`src/rtl/vend_pkg.sv`:
```
// Shared constants and types for the vending control stage: coin codes and
// their cent values, error codes, external state encodings, and the FSM enum.
package vend_pkg;

    localparam int IDX_W = 4;

    localparam logic [1:0] COIN_5   = 2'b00;
    localparam logic [1:0] COIN_10  = 2'b01;
    localparam logic [1:0] COIN_25  = 2'b10;
    localparam logic [1:0] COIN_100 = 2'b11;

    localparam logic [7:0] CENTS_5   = 8'd5;
    localparam logic [7:0] CENTS_10  = 8'd10;
    localparam logic [7:0] CENTS_25  = 8'd25;
    localparam logic [7:0] CENTS_100 = 8'd100;

    localparam logic [1:0] ERR_TIMEOUT   = 2'd0;
    localparam logic [1:0] ERR_FUNDS     = 2'd1;
    localparam logic [1:0] ERR_SOLD_OUT  = 2'd2;
    localparam logic [1:0] ERR_BAD_INDEX = 2'd3;

    localparam logic [1:0] ST_IDLE    = 2'b00;
    localparam logic [1:0] ST_COLLECT = 2'b01;
    localparam logic [1:0] ST_VEND    = 2'b10;
    localparam logic [1:0] ST_RETURN  = 2'b11;

    typedef enum logic [2:0] {
        FSM_IDLE,
        FSM_COLLECT,
        FSM_CHECK,
        FSM_REQ,
        FSM_REL,
        FSM_RETURN
    } fsm_t;

    // Cent value of a coin code.
    function automatic logic [7:0] coin_cents(input logic [1:0] code);
        case (code)
            COIN_5:  return CENTS_5;
            COIN_10: return CENTS_10;
            COIN_25: return CENTS_25;
            default: return CENTS_100;
        endcase
    endfunction

endpackage

```
`src/rtl/vend_credit_accum.sv`:
```
// Credit register: decodes coins, enforces the credit ceiling, flags refused
// coins, and clears when change has been returned.
module vend_credit_accum
    import vend_pkg::*;
#(
    parameter int CREDIT_W   = 8,
    parameter int MAX_CREDIT = 200
) (
    input  logic                clk,
    input  logic                rst,
    input  logic                coin_valid,
    input  logic [1:0]          coin_code,
    input  logic                accept_en,
    input  logic                drop_en,
    input  logic                clear,
    output logic [CREDIT_W-1:0] credit,
    output logic                coin_reject,
    output logic                coin_accepted
);

    logic [CREDIT_W-1:0] credit_reg;
    logic                coin_reject_reg;
    logic [CREDIT_W:0]   sum;
    logic                fits;

    // Candidate credit and ceiling test; a coin swallowed by a cancel is neither added nor refused.
    always_comb begin
        sum           = {1'b0, credit_reg} + (CREDIT_W+1)'(coin_cents(coin_code));
        fits          = (sum <= (CREDIT_W+1)'(MAX_CREDIT));
        coin_accepted = coin_valid && accept_en && !drop_en && fits;
    end

    // Credit register and one-cycle reject pulse.
    always_ff @(posedge clk) begin
        if (rst) begin
            credit_reg      <= '0;
            coin_reject_reg <= 1'b0;
        end else begin
            coin_reject_reg <= coin_valid && !drop_en && !(accept_en && fits);
            if (clear) begin
                credit_reg <= '0;
            end else if (coin_accepted) begin
                credit_reg <= sum[CREDIT_W-1:0];
            end
        end
    end

    assign credit      = credit_reg;
    assign coin_reject = coin_reject_reg;

endmodule

```
`src/rtl/vend_controller.sv`:
```
// Vending control stage: collects credit, checks a selection against price and
// stock, runs the four-phase decrement handshake with the inventory monitor,
// and returns change.
module vend_controller
    import vend_pkg::*;
#(
    parameter int NUM_SLOTS   = 8,
    parameter int PRICE_W     = 8,
    parameter int CREDIT_W    = 8,
    parameter int MAX_CREDIT  = 200,
    parameter int TIMEOUT_CYC = 64
) (
    input  logic                         clk,
    input  logic                         rst,
    input  logic                         coin_valid,
    input  logic [1:0]                   coin_code,
    input  logic                         select_valid,
    input  logic [IDX_W-1:0]             select_index,
    input  logic                         cancel,
    input  logic [NUM_SLOTS*PRICE_W-1:0] price_table,
    input  logic                         in_stock,
    input  logic                         reduce_inventory_done,
    output logic                         reduce_inventory,
    output logic [IDX_W-1:0]             cur_index,
    output logic [1:0]                   state,
    output logic [CREDIT_W-1:0]          credit,
    output logic                         coin_reject,
    output logic                         vend_done,
    output logic                         change_valid,
    output logic [CREDIT_W-1:0]          change_amount,
    output logic                         err_valid,
    output logic [1:0]                   err_code
);

    localparam int AMT_W  = (CREDIT_W > PRICE_W) ? CREDIT_W : PRICE_W;
    localparam int CNT_W  = (TIMEOUT_CYC > 2) ? $clog2(TIMEOUT_CYC) : 1;
    localparam int SLOT_W = (NUM_SLOTS > 1) ? $clog2(NUM_SLOTS) : 1;

    fsm_t                fsm_reg, fsm_next;
    logic                check_phase_reg;
    logic [CNT_W-1:0]    timer_reg;
    logic [IDX_W-1:0]    cur_index_reg;
    logic [PRICE_W-1:0]  price_reg;
    logic [CREDIT_W-1:0] change_reg;
    logic                err_valid_reg;
    logic [1:0]          err_code_reg;
    logic                vend_done_reg;

    logic [PRICE_W-1:0]  price_arr [NUM_SLOTS];
    logic [PRICE_W-1:0]  sel_price;
    logic [CREDIT_W-1:0] credit_val;
    logic coin_accepted, coin_open, cancel_go, select_go;
    logic index_bad, funds_low, check_fail, decide, timeout_hit, req_timeout, rel_exit;
    logic [1:0] fail_code;

    genvar gi;
    generate
        for (gi = 0; gi < NUM_SLOTS; gi++) begin : g_price
            assign price_arr[gi] = price_table[gi*PRICE_W +: PRICE_W];
        end
    endgenerate

    vend_credit_accum #(
        .CREDIT_W   (CREDIT_W),
        .MAX_CREDIT (MAX_CREDIT)
    ) u_credit (
        .clk           (clk),
        .rst           (rst),
        .coin_valid    (coin_valid),
        .coin_code     (coin_code),
        .accept_en     (coin_open),
        .drop_en       (cancel_go),
        .clear         (fsm_reg == FSM_RETURN),
        .credit        (credit_val),
        .coin_reject   (coin_reject),
        .coin_accepted (coin_accepted)
    );

    // Request qualification, price lookup and the prioritised CHECK verdict.
    always_comb begin
        coin_open   = (fsm_reg == FSM_IDLE) || (fsm_reg == FSM_COLLECT);
        cancel_go   = cancel && coin_open && (credit_val != '0);
        select_go   = select_valid && !coin_valid && !cancel_go && (fsm_reg == FSM_COLLECT);
        index_bad   = ({1'b0, cur_index_reg} >= (IDX_W+1)'(NUM_SLOTS));
        sel_price   = index_bad ? '0 : price_arr[cur_index_reg[SLOT_W-1:0]];
        funds_low   = AMT_W'(credit_val) < AMT_W'(sel_price);
        check_fail  = index_bad || funds_low || !in_stock;
        if (index_bad)      fail_code = ERR_BAD_INDEX;
        else if (funds_low) fail_code = ERR_FUNDS;
        else                fail_code = ERR_SOLD_OUT;
        decide      = (fsm_reg == FSM_CHECK) && check_phase_reg;
        timeout_hit = (timer_reg == CNT_W'(TIMEOUT_CYC - 1));
        req_timeout = (fsm_reg == FSM_REQ) && !reduce_inventory_done && timeout_hit;
        rel_exit    = (fsm_reg == FSM_REL) && !reduce_inventory_done;
    end

    // FSM state register.
    always_ff @(posedge clk) begin
        if (rst) fsm_reg <= FSM_IDLE;
        else     fsm_reg <= fsm_next;
    end

    // FSM next-state logic.
    always_comb begin
        fsm_next = fsm_reg;
        case (fsm_reg)
            FSM_IDLE: begin
                if (cancel_go)          fsm_next = FSM_RETURN;
                else if (coin_accepted) fsm_next = FSM_COLLECT;
            end
            FSM_COLLECT: begin
                if (cancel_go)      fsm_next = FSM_RETURN;
                else if (select_go) fsm_next = FSM_CHECK;
            end
            FSM_CHECK: begin
                if (decide) fsm_next = check_fail ? FSM_COLLECT : FSM_REQ;
            end
            FSM_REQ: begin
                if (reduce_inventory_done) fsm_next = FSM_REL;
                else if (timeout_hit)      fsm_next = FSM_RETURN;
            end
            FSM_REL: begin
                if (!reduce_inventory_done) fsm_next = FSM_RETURN;
            end
            FSM_RETURN: fsm_next = FSM_IDLE;
            default:    fsm_next = FSM_IDLE;
        endcase
    end

    // Datapath: CHECK phase, REQ timer, latched index/price/change and event pulses.
    always_ff @(posedge clk) begin
        if (rst) begin
            check_phase_reg <= 1'b0;
            timer_reg       <= '0;
            cur_index_reg   <= '0;
            price_reg       <= '0;
            change_reg      <= '0;
            err_valid_reg   <= 1'b0;
            err_code_reg    <= '0;
            vend_done_reg   <= 1'b0;
        end else begin
            check_phase_reg <= (fsm_reg == FSM_CHECK) && !check_phase_reg;
            timer_reg       <= (fsm_reg == FSM_REQ) ? timer_reg + CNT_W'(1) : '0;
            if (select_go) cur_index_reg <= select_index;
            if (decide)    price_reg     <= sel_price;
            if (cancel_go || req_timeout) begin
                change_reg <= credit_val;
            end else if (rel_exit) begin
                change_reg <= CREDIT_W'(AMT_W'(credit_val) - AMT_W'(price_reg));
            end
            err_valid_reg <= (decide && check_fail) || req_timeout;
            err_code_reg  <= (decide && check_fail) ? fail_code : ERR_TIMEOUT;
            vend_done_reg <= rel_exit;
        end
    end

    // Outputs decoded from the FSM and datapath registers.
    always_comb begin
        case (fsm_reg)
            FSM_IDLE:    state = ST_IDLE;
            FSM_COLLECT: state = ST_COLLECT;
            FSM_RETURN:  state = ST_RETURN;
            default:     state = ST_VEND;
        endcase
        reduce_inventory = (fsm_reg == FSM_REQ);
        change_valid     = (fsm_reg == FSM_RETURN) && (change_reg != '0);
        change_amount    = (fsm_reg == FSM_RETURN) ? change_reg : '0;
        cur_index        = cur_index_reg;
        credit           = credit_val;
        err_valid        = err_valid_reg;
        err_code         = err_code_reg;
        vend_done        = vend_done_reg;
    end

endmodule
```
`config.mk`:
```
export PLATFORM = ihp-sg13g2
export DESIGN_NAME = vend_controller
export DESIGN_NICKNAME = d
export VERILOG_FILES = /design/src/rtl/vend_pkg.sv /design/src/rtl/vend_credit_accum.sv /design/src/rtl/vend_controller.sv
export SDC_FILE = /design/constraint.sdc
export NUM_CORES = 1
export LEC_CHECK = 0
export BUFFER_PORTS_ARGS = -buffer_cell sg13g2_buf_2
export CAP_MARGIN = 20
export CORE_UTILIZATION = 40
export DETAILED_ROUTE_END_ITERATION = 8
export GPL_ROUTABILITY_DRIVEN = 0
export GPL_TIMING_DRIVEN = 0
export REMOVE_ABC_BUFFERS = 1
export SYNTH_ARGS = -nofsm -noshare
export SYNTH_HDL_FRONTEND = slang
export SYNTH_SLANG_ARGS = --single-unit
```
`constraint.sdc`:
```
create_clock -name clk -period 2.9 [get_ports clk]
set_input_delay 0.29 -clock clk [delete_from_list [all_inputs] [get_ports clk]]
set_output_delay 0.29 -clock clk [all_outputs]
set_load 0.02 [all_outputs]
```
==> results of run 1 <==
==> routing by layer <==
metal / track usage [%] / vias to the layer above / part of all wire [%]
Metal4: 0 / 2 / 3.4
Metal1: - / 2013 / -
Metal3: 13.9 / 110 / 48
Metal5: 0 / - / 0.21
Metal2: 20.1 / 1784 / 48
==> critical path: cells and delay by family (launching register included) <==
family                 cells  cell delay, ns
buffers and inverters      3            0.58
and+or+nand+nor            4            0.82
muxes                      1            0.16
AOI/OAI and AO/OA          3            0.41
DFF                        1            0.17
==> final cells by class <==
| type | instances | area (µm²) |
|---|---|---|
| clock buffer | 9 | 131 |
| clock inverter | 5 | 27.2 |
| fill | 985 | 7990 |
| inverter | 21 | 114 |
| multi-input combinational | 371 | 4140 |
| sequential | 43 | 2110 |
| tie | 43 | 312 |
| timing repair buffer | 151 | 1290 |
==> worst paths after layout <==
check / slack, ns / cells past startpoint / start / to
worst max-delay path: 0.64 / 11 / u_credit.credit[2]$_SDFFE_PP0P_ / u_credit.credit[3]$_SDFFE_PP0P_
worst max register to register: 0.64 / 11 / u_credit.credit[2]$_SDFFE_PP0P_ / u_credit.credit[3]$_SDFFE_PP0P_
worst min-delay path: 0.28 / 3 / coin_valid / u_credit.coin_reject$_SDFF_PP0_
worst min register to register: 0.32 / 1 / timer_reg[0]$_SDFF_PP0_ / timer_reg[0]$_SDFF_PP0_
==> placed cells by master (no fill, tap or decap), types with 5 or more instances in the layout <==
master      n
nand4_1     5
nor2b_1    12
dfrbpq_1   43
buf_2     105
buf_4       9
tiehi      43
inv_1      26
xnor2_1     6
nor2_1     62
and2_1     28
nor4_1     12
nand2b_1   10
a221oi_1   13
a21o_1     14
nor3_1     18
a21oi_1    36
nand2_1    33
buf_1      46
mux4_1     13
a22oi_1    10
o21ai_1    23
nand3_1    24
mux2_1     30
==> metrics by stage <==
stage          utilization [%]  power (µW)  instances
2_1_floorplan                -        1430        478
3_3_place_gp              47.3        1630        583
3_5_place_dp              49.4        1680        629
4_1_cts                   50.4        1950        643
5_1_grt                   50.4        2070        643
6_report                  50.4        1950        643
==> report_power, final <==
| part | switching [µW] | internal, µW |
|---|---|---|
| Sequential | 34.0 | 885 |
| Clock | 146 | 119 |
| Combinational | 451 | 309 |
==> cells by family after synthesis <==
family	share of synthesized area, %
buf+inv	7.30
other cells	0.108
xor+xnor	2.15
mux	15.4
compound gates	15.0
simple gates	28.8
flops	31.3
==> reports/results.txt, run 1 <==
Htree depth -> 3
Syn avg cell area -> 14.2 µm²
Yosys cell types -> 32
CTS tree -> built
Largest cells by area after synthesis -> dfrbpq_1 31%, mux2_1 8.1%, mux4_1 7.3%
Crit-path slowest cell -> nor4_2
Clock skew -> 0.0112 ns
Share of layout cells above drive strength 1 -> 17.9%
Setup TNS Final -> 0 ns
Fin Hold WS -> 0.283 ns
Critical path fanouts, max -> 8
Fmax -> 442 MHz
Boundary Pins -> 106
Slew @ Worst Pin -> 0.375 ns
Total Routed Length -> 16500 µm
Fraction of the cycle the final worst path needs -> 78.1%
DR WL Metal4 -> 566 µm
Rel. slew slack -> 85.1%
LEAKAGE -> 0.529 µW
Placed wire-length estimate -> 13500 µm
Sequential-to-total area share from yosys stat -> 31.3%
Hold Path Class -> in -> reg
Routed WL per cell -> 25.6 µm
Inserted Clock Buffers -> 9
Post-route cell area -> 8110 µm²
Total track usage -> 8.36%
Crit path DAT -> 2.38 ns
Metal3 WL -> 7950 µm
Starting DRT DRC Count -> 318
Nets -> 717
WP data required -> 3.01 ns
Maximum VDD drop -> 2580 µV
Initial core utilization -> 41.8%
Most Frequent Cell on Critical Path -> buf_1
Synth Flop Type -> dfrbpq_1
Gr ovfl total -> 0
Drt pass-1 iters -> 4
Yosys warning total -> 1
CTS clk-pin slew, worst paths -> 0.05 ns
First-pass GRT wire length -> 25700 µm
Area of the core -> 16100 µm²
Most numerous cell in the Yosys netlist -> nor2_1
Post-route DRC -> 0
Clk sink count -> 43
Syn-to-layout area delta -> 20.3%
Endpoints failing setup -> 0
Initial antenna violation count -> 0
Cells after synthesis -> 474
Clk buf depth -> 2
# rows -> 33
Post-CTS setup buffers -> 0
Hold-fix buffers, CTS -> 0
Crit-path cells -> buf_1, buf_1, buf_1, a22oi_1, o21ai_1, nand3_1, nand3_1, a22oi_1, nor4_2, nor3_1, mux2_1
Final worst path period need -> 2.26 ns
Wl on Metal2 -> 7910 µm
Cell taking the most area after synthesis -> dfrbpq_1
Yosys reg bits -> 43
Largest net degree at the start of global routing -> 9
CP Capture Type -> flop
Tapcells -> 0
Final antenna-violating net count -> 0
Status -> finished, final reports clean
Worst skew pair latency -> 0.23 ns
Max-Cap Viols -> 0
Vias post-DR -> 3909
Post-cts sizing count -> 0
Die width -> 165 µm
Vias in the first global route -> 3957
Most instantiated cells after synthesis -> 62 x nor2_1, 43 x dfrbpq_1, 36 x a21oi_1
Mean number of vias per cell -> 6.08
Slew Viols, Final -> 0
Die height -> 165 µm
Top cell type's share of synthesized area -> 31.3%
CP Class -> reg -> reg
Placed cell area -> 7950 µm²
N_diodes -> 0
# port buffers -> 105
Critical Path Max Stage Delay -> 0.37 ns
Synthesized cell area -> 6740 µm²
CP Launch Type -> flop
Power Density -> 240 nW/µm²
Pins over their fanout limit -> 0
DIE AREA -> 27200 µm²
Setup ws final -> 0.636 ns
Clk root buf -> buf_4
Unrepaired setup endpoints after global routing -> false
Dpl ws -> 0.673 ns
Final Hold Fails -> 0
Power figures use the tool's default switching activity.
==> inputs of run 2 (changes only) <==
Clock period 2.9 ns to 2.3 ns, I/O delays scaled along.
==> reports/results.txt, run 2 (synthesis gave the netlist of run 1 again) <==
Status -> finished, final reports clean
Slew @ Worst Pin -> 0.364 ns
CP Capture Type -> flop
Vias in the first global route -> 3957
Commonest non-fill, non-tap cell in the layout -> buf_2
Max-Cap Viols -> 0
Die width -> 165 µm
Fmax -> 475 MHz
Die height -> 165 µm
Starting DRT DRC Count -> 262
CP Launch Type -> flop
Worst skew pair latency -> 0.23 ns
Clk buf depth -> 2
N_diodes -> 0
Area of the core -> 16100 µm²
Final antenna-violating net count -> 0
Rel. slew slack -> 85.5%
Setup TNS Final -> 0 ns
Inserted Clock Buffers -> 9
Boundary Pins -> 106
Worst Path Buf+Inv -> 4
Unrepaired setup endpoints after global routing -> false
Internal -> 1660 µW
Endpoints failing setup -> 0
Syn-to-layout area delta -> 21.1%
Total Routed Length -> 16500 µm
Clock power frac -> 13.5%
CP delay by family, top -> buffers and inverters
Register area -> 2110 µm²
FILL cells -> 987
Tapcells -> 0
Clk sink count -> 43
Crit-path slowest cell -> mux2_1
Slew Viols, Final -> 0
WP data required -> 2.42 ns
Flop pwr share -> 47.2%
# rows -> 33
Multi-input combinational cell area -> 4140 µm²
Critical path fanouts, max -> 8
Gr ovfl total -> 0
# port buffers -> 105
Crit path DAT -> 2.23 ns
Mean number of vias per cell -> 6.11
Post-route DRC -> 0
Crit-path cells -> buf_1, buf_1, buf_2, a22oi_1, o21ai_1, nand3_1, a21o_1, a22oi_1, nor4_2, buf_2, nor4_1, mux2_1
Initial antenna violation count -> 0
Commonest non-fill, non-tap cells in the layout -> 110 x buf_2, 62 x nor2_1, 47 x buf_1
Hold Path Class -> in -> reg
Routed WL per cell -> 25.5 µm
Setup ws final -> 0.195 ns
Share of layout cells above drive strength 1 -> 18.5%
CP Class -> reg -> reg
Maximum VDD drop -> 3280 µV
Switching pwr -> 795 µW
Drt pass-1 iters -> 4
Pins over their fanout limit -> 0
Critical Path Max Stage Delay -> 0.20 ns
Vias post-DR -> 3965
Net Sw Frac -> 32.4%
Final Hold Fails -> 0
Htree depth -> 3
Combinational Power Share -> 39.3%
Power Density -> 301 nW/µm²
Initial core utilization -> 41.8%
DIE AREA -> 27200 µm²
CTS clk-pin slew, worst paths -> 0.05 ns
Fraction of the cycle the final worst path needs -> 91.5%
Largest net degree at the start of global routing -> 9
Clk root buf -> buf_4
Final worst path period need -> 2.10 ns
Clock skew -> 0.0113 ns
CTS tree -> built
Placed wire-length estimate -> 13500 µm
Fin Hold WS -> 0.227 ns
Total track usage -> 8.36%
Dpl ws -> 0.0735 ns
LEAKAGE -> 0.525 µW
Nets -> 723
Hold-fix buffers, CTS -> 0
First-pass GRT wire length -> 25700 µm
[run 2: cell types whose count changed in the layout (fill, tap and decap cells not counted), sizes merged]
| cell | previous run | this run |
|---|---|---|
| buf | 160 | 166 |
[run 2: final timing paths]
check                                    endpoint                             from  slack, ns  cells after the start
hold / removal    u_credit.coin_reject$_SDFF_PP0_                       coin_valid       0.23                      3
hold reg to reg           timer_reg[0]$_SDFF_PP0_          timer_reg[0]$_SDFF_PP0_       0.32                      1
setup / recovery  u_credit.credit[5]$_SDFFE_PP0P_  u_credit.credit[3]$_SDFFE_PP0P_       0.20                     12
setup reg to reg  u_credit.credit[5]$_SDFFE_PP0P_  u_credit.credit[3]$_SDFFE_PP0P_       0.20                     12
[run 2: cell type report]
type	count	share of cell area (%)
clock buffer	9	1.60
clock inverter	5	0.333
tie	43	3.82
inverter	21	1.40
sequential	43	25.8
multi-input combinational	371	50.6
timing repair buffer	157	16.4
[run 2: power by group through the flow]
| stage | logic, µW | registers, µW | clock network, µW |
|---|---|---|---|
| floorplan | 563 | 1240 | 0 |
| global placement | 791 | 1270 | 0 |
| detailed placement | 948 | 1170 | 0 |
| CTS | 953 | 1160 | 346 |
| global route | 1070 | 1160 | 376 |
| finish | 966 | 1160 | 331 |
[run 2: through the flow]
step                      instance area (µm²)  cells  util, %  total power (µW)
after floorplan                          6670    478        -              1800
after global placement                   7620    583     47.3              2060
after detailed placement                 7950    629     49.4              2120
after CTS                                8110    643     50.4              2460
after global routing                     8160    649     50.7              2610
final                                    8160    649     50.7              2460
[run 2: metal layers]
metal / up-vias / GRT usage [%] / wire length [µm]
Metal1: 2025 / - / -
Metal2: 1814 / 20.1 / 7800
Metal3: 122 / 13.9 / 8010
Metal4: 4 / 0 / 677
Metal5: - / 0 / 42
[run 2: worst register-to-register path: cells and delay by family (launching register included)]
family | cells | stage delay, ns
AOI/OAI and AO/OA | 4 | 0.57
buffers and inverters | 4 | 0.64
DFF | 1 | 0.17
muxes | 1 | 0.20
and+or+nand+nor | 3 | 0.42
[run 2: repair_timing]
item,CTS,global route
setup buffers,0,6
setup endpoints to repair,0,9
gates resized for setup,0,3
